File: config.mk
export PLATFORM = ihp-sg13g2
export DESIGN_NAME = mul_arbiter
export DESIGN_NICKNAME = d
export VERILOG_FILES = /design/src/rtl/mul_arbiter.sv
export SDC_FILE = /design/constraint.sdc
export NUM_CORES = 1
export LEC_CHECK = 0
export CORE_MARGIN = 24
export CORE_UTILIZATION = 28
export DETAILED_ROUTE_END_ITERATION = 8
export DONT_BUFFER_PORTS = 1
export SETUP_SLACK_MARGIN = 0.05
export SLEW_MARGIN = 20
export SYNTH_ARGS = -nofsm -noshare
export SYNTH_HDL_FRONTEND = slang
export SYNTH_SLANG_ARGS = --single-unit
File: constraint.sdc
create_clock -name clk -period 3.5 [get_ports clk]
set_clock_uncertainty 0.15 [all_clocks]
set_input_delay 0.525 -clock clk [delete_from_list [all_inputs] [get_ports clk]]
set_output_delay 0.525 -clock clk [all_outputs]
set_load 0.01 [all_outputs]
File: src/rtl/mul_arbiter.sv
// Round-robin front end that shares one fixed-latency multiplier between NUM_REQ requesters,
// with a single-entry result slot per requester so the multiplier pipeline never stalls.
module mul_arbiter #(
  parameter int DATA_WIDTH  = 16,
  parameter int NUM_REQ     = 4,
  parameter int MUL_LATENCY = 1
) (
  input  logic                          clk,
  input  logic                          rst,
  input  logic [NUM_REQ-1:0]            req_valid,
  output logic [NUM_REQ-1:0]            req_ready,
  input  logic [NUM_REQ*DATA_WIDTH-1:0] req_a,
  input  logic [NUM_REQ*DATA_WIDTH-1:0] req_b,
  output logic [NUM_REQ-1:0]            resp_valid,
  input  logic [NUM_REQ-1:0]            resp_ready,
  output logic [NUM_REQ*DATA_WIDTH-1:0] resp_data,
  output logic [DATA_WIDTH-1:0]         mul_a,
  output logic [DATA_WIDTH-1:0]         mul_b,
  input  logic [DATA_WIDTH-1:0]         mul_prod,
  output logic                          active
);

  localparam int IW = $clog2(NUM_REQ);

  typedef enum logic [1:0] {IDLE, INFLIGHT, DONE} slot_t;

  slot_t            slot_q [NUM_REQ];
  slot_t            slot_d [NUM_REQ];
  logic [IW-1:0]    rr_ptr;
  logic [NUM_REQ-1:0] eligible;
  logic             grant_valid;
  logic [IW-1:0]    grant_idx;
  logic [IW-1:0]    cand;
  logic [MUL_LATENCY:0] tag_valid;
  logic [IW-1:0]    tag_idx [MUL_LATENCY+1];
  logic             cap_valid;
  logic [IW-1:0]    cap_idx;

  assign cap_valid = tag_valid[MUL_LATENCY];
  assign cap_idx   = tag_idx[MUL_LATENCY];

  // Search starts just after the last winner so every requester gets a turn.
  always_comb begin
    grant_valid = 1'b0;
    grant_idx   = '0;
    cand        = '0;
    req_ready   = '0;
    for (int i = 0; i < NUM_REQ; i++)
      eligible[i] = req_valid[i] && (slot_q[i] == IDLE);
    for (int k = 1; k <= NUM_REQ; k++) begin
      cand = IW'((int'(rr_ptr) + k) % NUM_REQ);
      if (!grant_valid && eligible[cand]) begin
        grant_valid = 1'b1;
        grant_idx   = cand;
      end
    end
    if (grant_valid)
      req_ready[grant_idx] = 1'b1;
  end

  always_comb begin
    resp_valid = '0;
    active     = 1'b0;
    for (int i = 0; i < NUM_REQ; i++) begin
      slot_d[i] = slot_q[i];
      case (slot_q[i])
        IDLE:     if (grant_valid && grant_idx == IW'(i)) slot_d[i] = INFLIGHT;
        INFLIGHT: if (cap_valid && cap_idx == IW'(i))     slot_d[i] = DONE;
        DONE:     if (resp_ready[i])                      slot_d[i] = IDLE;
        default:  slot_d[i] = IDLE;
      endcase
      resp_valid[i] = (slot_q[i] == DONE);
      if (slot_q[i] != IDLE)
        active = 1'b1;
    end
  end

  // Reset clears the tag pipe, so a product still inside the multiplier is never captured.
  always_ff @(posedge clk) begin
    if (rst) begin
      for (int i = 0; i < NUM_REQ; i++)
        slot_q[i] <= IDLE;
      rr_ptr    <= IW'(NUM_REQ - 1);
      mul_a     <= '0;
      mul_b     <= '0;
      tag_valid <= '0;
      for (int s = 0; s <= MUL_LATENCY; s++)
        tag_idx[s] <= '0;
      resp_data <= '0;
    end else begin
      for (int i = 0; i < NUM_REQ; i++)
        slot_q[i] <= slot_d[i];
      mul_a <= '0;
      mul_b <= '0;
      if (grant_valid) begin
        rr_ptr <= grant_idx;
        for (int i = 0; i < NUM_REQ; i++) begin
          if (grant_idx == IW'(i)) begin
            mul_a <= req_a[i*DATA_WIDTH +: DATA_WIDTH];
            mul_b <= req_b[i*DATA_WIDTH +: DATA_WIDTH];
          end
        end
      end
      tag_valid[0] <= grant_valid;
      tag_idx[0]   <= grant_idx;
      for (int s = 1; s <= MUL_LATENCY; s++) begin
        tag_valid[s] <= tag_valid[s-1];
        tag_idx[s]   <= tag_idx[s-1];
      end
      for (int i = 0; i < NUM_REQ; i++)
        if (cap_valid && cap_idx == IW'(i))
          resp_data[i*DATA_WIDTH +: DATA_WIDTH] <= mul_prod;
    end
  end

endmodule

# Yosys cells after proc, flatten, opt, wreduce, memory -nomap -nowiden
# Memories as Yosys holds them, arrays and structs flattened.
# Cells that the tools add are included.
# Widths: inputs -> output; s select.
# totals
regBits	100
word_cells	127
ram_bits	12
memories	2
out_inout_bits	105
# classes
addsub	4
n_reduce_logical	30
n_mux	56
eq_ne	14
n_bitwise	7
magnitude_cmp	6
# memory_table
memory	depth	word_bits	read_ports	rd_clocked_by_memory_dff	wr	line	text
slot_q	4	2	4	0	4	27	slot_t slot_q [NUM_REQ];
tag_idx	2	2	2	0	2	35	logic [IW-1:0] tag_idx [MUL_LATENCY+1];
# op_table
op	count
$mux 16	8
$mux 2	22
$pmux 2 s3	4
$eq 2x2->1 const B	8
$logic_and 1x1->1	16
$mux 1	16
$lt 2x3->1 const B	5
$eq 2x1->1 const B	6
$logic_not 2->1	6
$bmux 1 s2	4
$reduce_bool 2->1	4
$or 1x1->1	6
$add 2x1->2 const B	2
$add 2x2->2 const B	2
$mux 4	1
$logic_not 1->1	3
$demux 1 s2	1
$ge 2x1->1 const B	1
$reduce_or 2->1	1
$not 1->1	1

# Logic depth before layout (Yosys ltp)
# Gate-level depths: netlist of the first run.
# depth
word_depth	19
depth_mapped	10

# Worst setup path before layout of the first run
# Ideal clock, no wire load.
# synth_path
path_type	in2out
from	input req_valid[0]
to	output req_ready[0]
path_stages	5
slack_ps	1697
arrival_time_ps	1128
cell_sequence	nand2_1 o21ai_1 nand2b_1 a221oi_1 and3_1
# synth_between
elab_chain_len	18
# synth_rtl
element	line	text
start, declared	10	input logic [NUM_REQ-1:0] req_valid,
$logic_and 1x1->1 (*)	49	eligible[i] = req_valid[i] && (slot_q[i] == IDLE);
$bmux 1 s2	52	if (!grant_valid && eligible[cand]) begin
$mux 1 (not written as such)	52	
$mux 1	52	
$logic_not 1->1	52	
$logic_and 1x1->1	52	
$mux 1	52	
$logic_not 1->1	52	
[2 not listed]	--	
$logic_not 1->1	52	
$logic_and 1x1->1	52	
$mux 2	52	
$lt 2x3->1 (not written as such) / $ge 2x1->1 (equally long branches)	58	req_ready[grant_idx] = 1'b1;
$logic_and 1x1->1 (not written as such)	58	
$mux 1 (not written as such)	58	
$demux 1 s2	58	
$mux 4 (*)	57	if (grant_valid)
end, declared	11	output logic [NUM_REQ-1:0] req_ready,
# Every way passes the cells marked *; elsewhere a longest branch is shown, timed or not. The select of a mux whose other input is x is not followed.

==> results of run 1 <==
==> cell type report <==
class / count / area (sq um)
Clock buffer: 17 / 749
Inverter: 7 / 45.4
Fill cell: 2176 / 22700
Multi-Input combinational cell: 435 / 3710
Timing Repair Buffer: 46 / 334
Sequential cell: 112 / 5490
Tie cell: 112 / 813
==> final timing paths <==
path / from / endpoint / slack (ns) / cells past startpoint
max: slot_q[0][0]$_SDFFE_PP0P_ / req_ready[0] / 1.39 / 6
max reg2reg: slot_q[3][0]$_SDFFE_PP0P_ / mul_a[9]$_SDFF_PP0_ / 1.41 / 11
min reg2reg: tag_idx[0][1]$_SDFF_PP0_ / tag_idx[0][3]$_SDFF_PP0_ / 0.11 / 1
min: tag_idx[0][1]$_SDFF_PP0_ / tag_idx[0][3]$_SDFF_PP0_ / 0.11 / 1
==> flip-flops by register name (all words and copies together) (netlist names) <==
name and cells:
tag_idx 4, rr_ptr 2, mul_b 16, resp_data 64
slot_q 8, mul_a 16, tag_valid 2
==> power breakdown <==
group / total (mW) / switching (mW) / internal, mW
combinational: 0.246 / 0.164 / 0.0818
sequential: 1.95 / 0.0734 / 1.87
clock: 1.04 / 0.354 / 0.685
==> placed cells by master, fill, tap and decap left out, types with 2 or more instances in the layout <==
cell type,n
nor2_1,16
nor2b_1,12
nand3_1,54
a21oi_1,73
nand2b_1,5
and3_1,2
inv_1,5
and2_1,11
nor2_2,5
nand4_1,26
nand2_1,189
buf_1,46
a221oi_1,2
dfrbpq_1,112
a21oi_2,2
buf_16,16
o21ai_1,13
tiehi,112
a22oi_1,23
==> cells by family after synthesis <==
family          after synthesis
compound gates              113
other cells                   1
buf+inv                      53
simple gates                322
flops                       112
==> critical path: stages, from the launching register on <==
cell and delay (ns):
dfrbpq_1 0.20, nor2_2 0.14, nand2_1 0.16, o21ai_1 0.12, nand2b_1 0.08, a221oi_1 0.23, and3_1 0.21
==> layer usage <==
layer	vias to the layer above	share of wire (%)	global-route usage, %	routed length [microns]
Metal1	2274	-	-	-
Metal2	2060	43	13.2	11400
Metal3	115	54	12.0	14400
Metal4	4	2.7	0	727
Metal5	-	0.25	0	67
==> impl_metrics.env, run 1 <==
export IMPL_status="complete, but fails checks"
export IMPL_violations="max-fanout violations"
export IMPL_n_antenna_cell=0
export IMPL_syn_cell_area_sq_um=9770
export IMPL_synthSimpleGateAreaFrac_pct=26.9
export IMPL_fp_dieH_microns=235
export IMPL_max_freq_mhz=474
export IMPL_fin_tns_setup_ns=0
export IMPL_critPathKind="reg2out"
export IMPL_nNetsFinal=885
export IMPL_gp_congestion=0.671
export IMPL_power_mw=3.23
export IMPL_synth_top_area_share_pct=56.2
export IMPL_die_area_sq_um=55100
export IMPL_post_place_cells=712
export IMPL_cp_arrival_ns=1.43
export IMPL_vdd_ir_drop_max_v=0.00891
export IMPL_gr_total_overflow=0
export IMPL_endpoint_kind="output port"
export IMPL_yosysSeqAreaShare_pct=56.2
export IMPL_grt_use_total_pct=6.29
export IMPL_hold_buffers=0
export IMPL_clock_root_buffer="buf_8"
export IMPL_via_count=4453
export IMPL_synth_area_leader_cell="dfrbpq_1"
export IMPL_dpl_worst_slack_ns=1.31
export IMPL_drv_fanout=1
export IMPL_firstDrtPassIters=4
export IMPL_area_growth_pct=14.0
export IMPL_setup_violations=0
export IMPL_dp_hpwl_microns=22400
export IMPL_cts_tree="done"
export IMPL_critPathRequiredTime_ns=2.82
export IMPL_rows=48
export IMPL_synth_area_top_cells="dfrbpq_1 (56%), nand2_1 (14%), a21oi_1 (6.8%)"
export IMPL_cts_sinks=112
export IMPL_routed_wl_microns=26500
export IMPL_cp_max_fo=5
export IMPL_synth_ff_type="dfrbpq_1"
export IMPL_cap_violations=0
export IMPL_core_area_sq_um=33900
export IMPL_synth_cell_types=25
export IMPL_hp_class="reg2reg"
export IMPL_cts_setup_buffers=0
export IMPL_p_leak_nw=1470
export IMPL_fin_util_pct=32.9
export IMPL_hold_viol=0
export IMPL_drcViolationCount=0
export IMPL_synthMuxAreaShare_pct=0
export IMPL_fin_cells=729
export IMPL_clk_latency_ns=0.30
export IMPL_ant_nets=0
export IMPL_yosysMostFrequentCell="nand2_1"
export IMPL_grt_pass1_wl_microns=36800
export IMPL_finalMaxSlewViolations=0
export IMPL_ys_top_cells_by_count="nand2_1 (189), dfrbpq_1 (112), a21oi_1 (73)"
export IMPL_portBuffers=0
export IMPL_ys_warn_count=1
export IMPL_io_pins=259
export IMPL_drive_gt1_share_pct=3.70
export IMPL_grt_pass1_vias=4448
export IMPL_synth_compound_area_share_pct=11.1
export IMPL_post_drt_wl_per_cell_microns=36.4
export IMPL_period_minus_slack_ns=2.11
export IMPL_start_kind="flip-flop"
export IMPL_synth_xor_area_share_pct=0
export IMPL_start_util_pct=28.8
export IMPL_first_iter_violations=242
export IMPL_die_width_microns=235
export IMPL_final_area_sq_um=11100
export IMPL_worst_pin_slew_ns=0.423
export IMPL_cts_htree_levels=4
export IMPL_setup_ws_ns=1.39
export IMPL_synthCells=601
export IMPL_synth_seq_cells=112
export IMPL_cts_buffer_depth=2
export IMPL_pwr_density_cell_nw_per_um2=290
export IMPL_numCtsBuffers=17
export IMPL_syn_avg_cell_area_sq_um=16.3
export IMPL_tap_cells=0
export IMPL_post_dp_cell_area_sq_um=10400
export IMPL_routed_via_density=6.11
export IMPL_rsz0062_at_grt="false"
export IMPL_whs_ns=0.108
export IMPL_clkTransAtPathRegs_ns=0.03
export IMPL_grt_max_degree=83
export IMPL_antenna_found_initial=0
export IMPL_period_share_pct=60.3
export IMPL_cts_resized=0
export IMPL_synth_comb_area_leader="simple AND/OR/NAND/NOR gates"
export IMPL_maxSlewHeadroom_pct=83.1
Power figures use the tool's default switching activity.
==> inputs of run 2 (changes only) <==
Clock period 3.5 ns to 1.9 ns, I/O delays scaled along.
==> impl_metrics.env, run 2 (synthesis results as in run 1) <==
export IMPL_clk_latency_ns=0.30
export IMPL_reg_top3="resp_data: 64 flops, mul_a: 16 flops, mul_b: 16 flops"
export IMPL_max_freq_mhz=561
export IMPL_via_count=5483
export IMPL_p_sw_share_pct=19.6
export IMPL_cp_arrival_ns=1.35
export IMPL_fp_dieH_microns=235
export IMPL_grt_max_degree=71
export IMPL_clock_root_buffer="buf_8"
export IMPL_cp_max_fo=5
export IMPL_ant_nets=0
export IMPL_die_area_sq_um=55100
export IMPL_endpoint_kind="output port"
export IMPL_post_dp_cell_area_sq_um=10500
export IMPL_vdd_ir_drop_max_v=0.00768
export IMPL_maxSlewHeadroom_pct=81.7
export IMPL_core_area_sq_um=33900
export IMPL_cts_buffer_depth=2
export IMPL_nNetsFinal=1034
export IMPL_metal2_length_microns=15100
export IMPL_finalMaxSlewViolations=0
export IMPL_p_leak_nw=1390
export IMPL_power_frac_clock_pct=30.8
export IMPL_grt_use_total_pct=7.98
export IMPL_cap_violations=0
export IMPL_power_frac_comb_pct=11.8
export IMPL_start_util_pct=28.8
export IMPL_fin_util_pct=39.5
export IMPL_firstDrtPassIters=4
export IMPL_drcViolationCount=0
export IMPL_route_metal4_wl_microns=1880
export IMPL_largest_reg_flops=64
export IMPL_numCtsBuffers=17
export IMPL_rows=48
export IMPL_area_growth_pct=37.1
export IMPL_post_drt_wl_per_cell_microns=38.7
export IMPL_gr_total_overflow=0
export IMPL_cts_htree_levels=4
export IMPL_clkTransAtPathRegs_ns=0.03
export IMPL_dp_hpwl_microns=22700
export IMPL_hp_class="in2reg"
export IMPL_p_sw_mw=1.23
export IMPL_post_place_cells=720
export IMPL_p_seq_share_pct=57.4
export IMPL_portBuffers=0
export IMPL_fin_tns_setup_ns=0
export IMPL_critPathRequiredTime_ns=1.46
export IMPL_layout_common_cells="nand2_1 (187), dlygate4sd3_1 (123), dfrbpq_1 (112), tiehi (112), a21oi_1 (72)"
export IMPL_fin_cells=878
export IMPL_die_width_microns=235
export IMPL_pwr_density_cell_nw_per_um2=467
export IMPL_p_int_mw=5.03
export IMPL_start_kind="flip-flop"
export IMPL_rsz0062_at_grt="true"
export IMPL_cts_sinks=112
export IMPL_route_metal3_wl_microns=16900
export IMPL_status="complete, but fails checks"
export IMPL_final_area_sq_um=13400
export IMPL_hold_viol=0
export IMPL_grt_pass1_wl_microns=47200
export IMPL_largest_register="resp_data"
export IMPL_drive_gt1_share_pct=4.56
export IMPL_n_antenna_cell=0
export IMPL_setup_ws_ns=0.118
export IMPL_first_iter_violations=369
export IMPL_period_minus_slack_ns=1.78
export IMPL_cts_tree="done"
export IMPL_setup_violations=0
export IMPL_final_common_cell="nand2_1"
export IMPL_grt_pass1_vias=5477
export IMPL_io_pins=259
export IMPL_drv_fanout=1
export IMPL_period_share_pct=93.8
export IMPL_routed_via_density=6.24
export IMPL_critPathKind="reg2out"
export IMPL_dpl_worst_slack_ns=0.272
export IMPL_tap_cells=0
export IMPL_violations="max-fanout violations"
export IMPL_antenna_found_initial=0
export IMPL_routed_wl_microns=33900
export IMPL_worst_pin_slew_ns=0.459
export IMPL_gp_congestion=0.672
[run 2: worst paths after layout]
| check | start | end | slack, ns | depth (start not counted) |
|---|---|---|---|---|
| max reg2reg | slot_q[3][0]$_SDFFE_PP0P_ | mul_b[11]$_SDFF_PP0_ | 0.14 | 9 |
| min | req_a[25] | mul_a[9]$_SDFF_PP0_ | 0.0006 | 2 |
| max | slot_q[0][1]$_SDFFE_PP0P_ | req_ready[0] | 0.12 | 6 |
| min reg2reg | tag_idx[0][1]$_SDFF_PP0_ | tag_idx[0][3]$_SDFF_PP0_ | 0.11 | 1 |
[run 2: area by class of cell]
class,count,area (sq um)
fillers,1979,20500
flip-flops and latches,112,5490
multi-input cells,435,3730
repair buffers,195,2570
tie cells,112,813
clock buffers,17,749
inverters,7,45.4
[run 2: stage by stage]
step	power (mW)	hold slack, ns
finish	6.26	0.000623
global route	6.47	0.00161
CTS	6.24	0.000679
detailed placement	4.10	0.103
global placement	4.10	0.103
floorplan	3.96	0.0964
[run 2: repair_timing]
action / 4_1_cts / 5_1_grt
hold endpoints to repair: 109 / 1
setup buffers: 1 / 6
resized for setup: 4 / 2
gates cloned: 0 / 0
hold buffers: 122 / 1
pin swaps: 2 / 5
endpoints found under the setup margin: 3 / 6
[run 2: routing by layer]
metal | part of all wire, % | up-vias | GRT usage (%)
Metal5 | 0.22 | - | 0
Metal4 | 5.5 | 14 | 0.572
Metal3 | 50 | 303 | 13.9
Metal1 | - | 2571 | -
Metal2 | 44 | 2595 | 17.8
[run 2: worst max-delay path: stages, from the launching register on]
cell	delay (ns)
dfrbpq_1	0.20
nor2_2	0.13
nand2_2	0.12
o21ai_1	0.11
nand2b_1	0.08
a221oi_1	0.19
and3_2	0.22
[run 2: power by group through the flow]
stage          registers, mW  clock network [mW]  logic (mW)
6_report                3.59                1.93       0.736
5_1_grt                 3.61                2.07       0.793
4_1_cts                 3.59                1.99       0.666
3_5_place_dp            3.62                   0       0.475
3_3_place_gp            3.63                   0       0.472
2_1_floorplan           3.55                   0       0.412
==> inputs of run 3 (changes only) <==
--- a/config.mk
+++ b/config.mk
@@ -6,8 +6,10 @@
 export NUM_CORES = 1
 export LEC_CHECK = 0
+export CORE_ASPECT_RATIO = 1.2
 export CORE_MARGIN = 24
 export CORE_UTILIZATION = 28
 export DETAILED_ROUTE_END_ITERATION = 8
 export DONT_BUFFER_PORTS = 1
+export HOLD_SLACK_MARGIN = 0.03
 export SETUP_SLACK_MARGIN = 0.05
 export SLEW_MARGIN = 20
==> constraint.sdc (replaced) <==
create_clock -name clk -period 1.9 [get_ports clk]
set_clock_uncertainty 0.15 [all_clocks]
set_input_delay 0.38 -clock clk [delete_from_list [all_inputs] [get_ports clk]]
set_output_delay 0.38 -clock clk [all_outputs]
set_load 0.01 [all_outputs]
==> impl_metrics.env, run 3 (synthesis results as in run 1) <==
export IMPL_grt_pass1_vias=4536
export IMPL_post_drt_wl_per_cell_microns=35.5
export IMPL_reg2reg_to="resp_data[23]$_SDFFE_PP0P_"
export IMPL_grt_pass1_wl_microns=38200
export IMPL_max_freq_mhz=555
export IMPL_metal2_length_microns=13500
export IMPL_layout_common_cells="nand2_1 (187), tiehi (112), dfrbpq_1 (110), a21oi_1 (73), buf_1 (64)"
export IMPL_period_minus_slack_ns=1.80
export IMPL_route_metal3_wl_microns=13800
export IMPL_fin_cells=789
export IMPL_critPathRequiredTime_ns=1.37
export IMPL_setup_violations=0
export IMPL_first_iter_violations=216
export IMPL_fin_util_pct=34.9
export IMPL_clkTransAtPathRegs_ns=0.03
export IMPL_whs_path_depth=1
export IMPL_period_share_pct=94.9
export IMPL_final_common_cell="nand2_1"
export IMPL_die_width_microns=219
export IMPL_cts_buffer_depth=2
export IMPL_cp_max_fo=5
export IMPL_antenna_found_initial=0
export IMPL_start_util_pct=28.6
export IMPL_cts_tree="done"
export IMPL_largest_reg_flops=64
export IMPL_io_pins=259
export IMPL_reg2reg_depth=6
export IMPL_whs_endpoint="slot_q[1][0]$_SDFFE_PP0P_"
export IMPL_routed_wl_microns=28000
export IMPL_firstDrtPassIters=5
export IMPL_dp_hpwl_microns=21600
export IMPL_start_kind="flip-flop"
export IMPL_worst_pin_slew_ns=0.435
export IMPL_drv_fanout=2
export IMPL_rrSetupSlack_ns=0.27
export IMPL_tap_cells=0
export IMPL_clk_latency_ns=0.31
export IMPL_drive_gt1_share_pct=4.94
export IMPL_nNetsFinal=945
export IMPL_startpoint="slot_q[0][0]$_SDFFE_PP0P_"
export IMPL_r2r_start="tag_valid[1]$_SDFF_PP0_"
export IMPL_ant_nets=0
export IMPL_die_area_sq_um=55200
export IMPL_via_count=4689
export IMPL_reg_top3="resp_data: 64 flops, mul_a: 16 flops, mul_b: 16 flops"
export IMPL_fill_cells=2184
export IMPL_critPathKind="reg2out"
export IMPL_pwr_density_cell_nw_per_um2=509
export IMPL_cp_arrival_ns=1.27
export IMPL_grt_max_degree=53
export IMPL_cts_htree_levels=4
export IMPL_final_area_sq_um=11900
export IMPL_clock_root_buffer="buf_8"
export IMPL_finalMaxSlewViolations=0
export IMPL_whs_ns=0.00362
export IMPL_area_growth_pct=22.1
export IMPL_cap_violations=0
export IMPL_post_place_cells=718
export IMPL_hp_class="in2reg"
export IMPL_highest_layer="Metal4"
export IMPL_grt_use_total_pct=6.41
export IMPL_endpoint_kind="output port"
export IMPL_post_dp_cell_area_sq_um=10400
export IMPL_fin_tns_setup_ns=0
export IMPL_rsz0062_at_grt="true"
export IMPL_fp_dieH_microns=253
export IMPL_min_delay_start="rst"
export IMPL_gp_congestion=0.621
export IMPL_crit_chain="nor2_2, nand2_2, o21ai_1, nand2b_1, a221oi_1, and3_2"
export IMPL_cts_sinks=112
export IMPL_status="complete, but fails checks"
export IMPL_route_metal4_wl_microns=709
export IMPL_n_antenna_cell=0
export IMPL_core_area_sq_um=34100
export IMPL_maxSlewHeadroom_pct=82.7
export IMPL_numCtsBuffers=17
export IMPL_worst_path_max_delay_cell="and3_2"
export IMPL_vdd_ir_drop_max_v=0.00471
export IMPL_gr_total_overflow=0
export IMPL_hold_viol=0
export IMPL_rows=53
export IMPL_largest_register="resp_data"
export IMPL_violations="max-fanout violations"
export IMPL_p_leak_nw=1450
export IMPL_drcViolationCount=0
export IMPL_routed_via_density=5.94
export IMPL_portBuffers=0
export IMPL_cp_slowest_stage_delay_ns=0.22
-- run 3: worst max-delay path by stage --
stage | end | cells after the start
2_1_floorplan | req_ready[0] | 5
3_3_place_gp | req_ready[0] | 6
3_5_place_dp | req_ready[0] | 6
4_1_cts | req_ready[1] | 5
5_1_grt | req_ready[0] | 6
6_report | req_ready[0] | 6
-- run 3: report_power, final --
group          switching, mW  internal (mW)  total (mW)
logic                  0.352          0.216       0.568
registers              0.127           3.45        3.58
clock network          0.664           1.26        1.93
total                   1.14           4.93        6.07
-- run 3: final cells by class --
type	count	area (sq um)	area share, %
Sequential cell	112	5490	46.0
Timing Repair Buffer	106	1110	9.28
Multi-Input combinational cell	435	3720	31.2
Clock buffer	17	749	6.28
Tie cell	112	813	6.81
Inverter	7	45.4	0.380
-- run 3: stage by stage --
stage               power, mW  setup slack [ns]
CTS                      6.10            0.0534
global placement         4.08             0.206
detailed placement       4.08             0.219
finish                   6.07            0.0969
floorplan                3.96             0.387
global route             6.30          -0.00126
-- run 3: worst max-delay path: cells and delay by family, from the launching register on --
family	cells	cell delay [ns]
AOI/OAI and AO/OA	2	0.28
DFF	1	0.19
and+or+nand+nor	4	0.50
-- run 3: what timing repair did --
item / 4_1_cts / 5_1_grt
endpoints found under the setup margin: 1 / 3
resized for setup: 4 / 3
setup buffers: 6 / 9
hold buffers: 23 / 13
endpoints found under the hold margin: 56 / 15
pin swaps: 6 / 6
-- run 3: per-layer routing --
metal   track usage, %  up-vias
Metal2            14.9     2161
Metal5               0        -
Metal4               0        0
Metal3            11.1      133
Metal1               -     2395
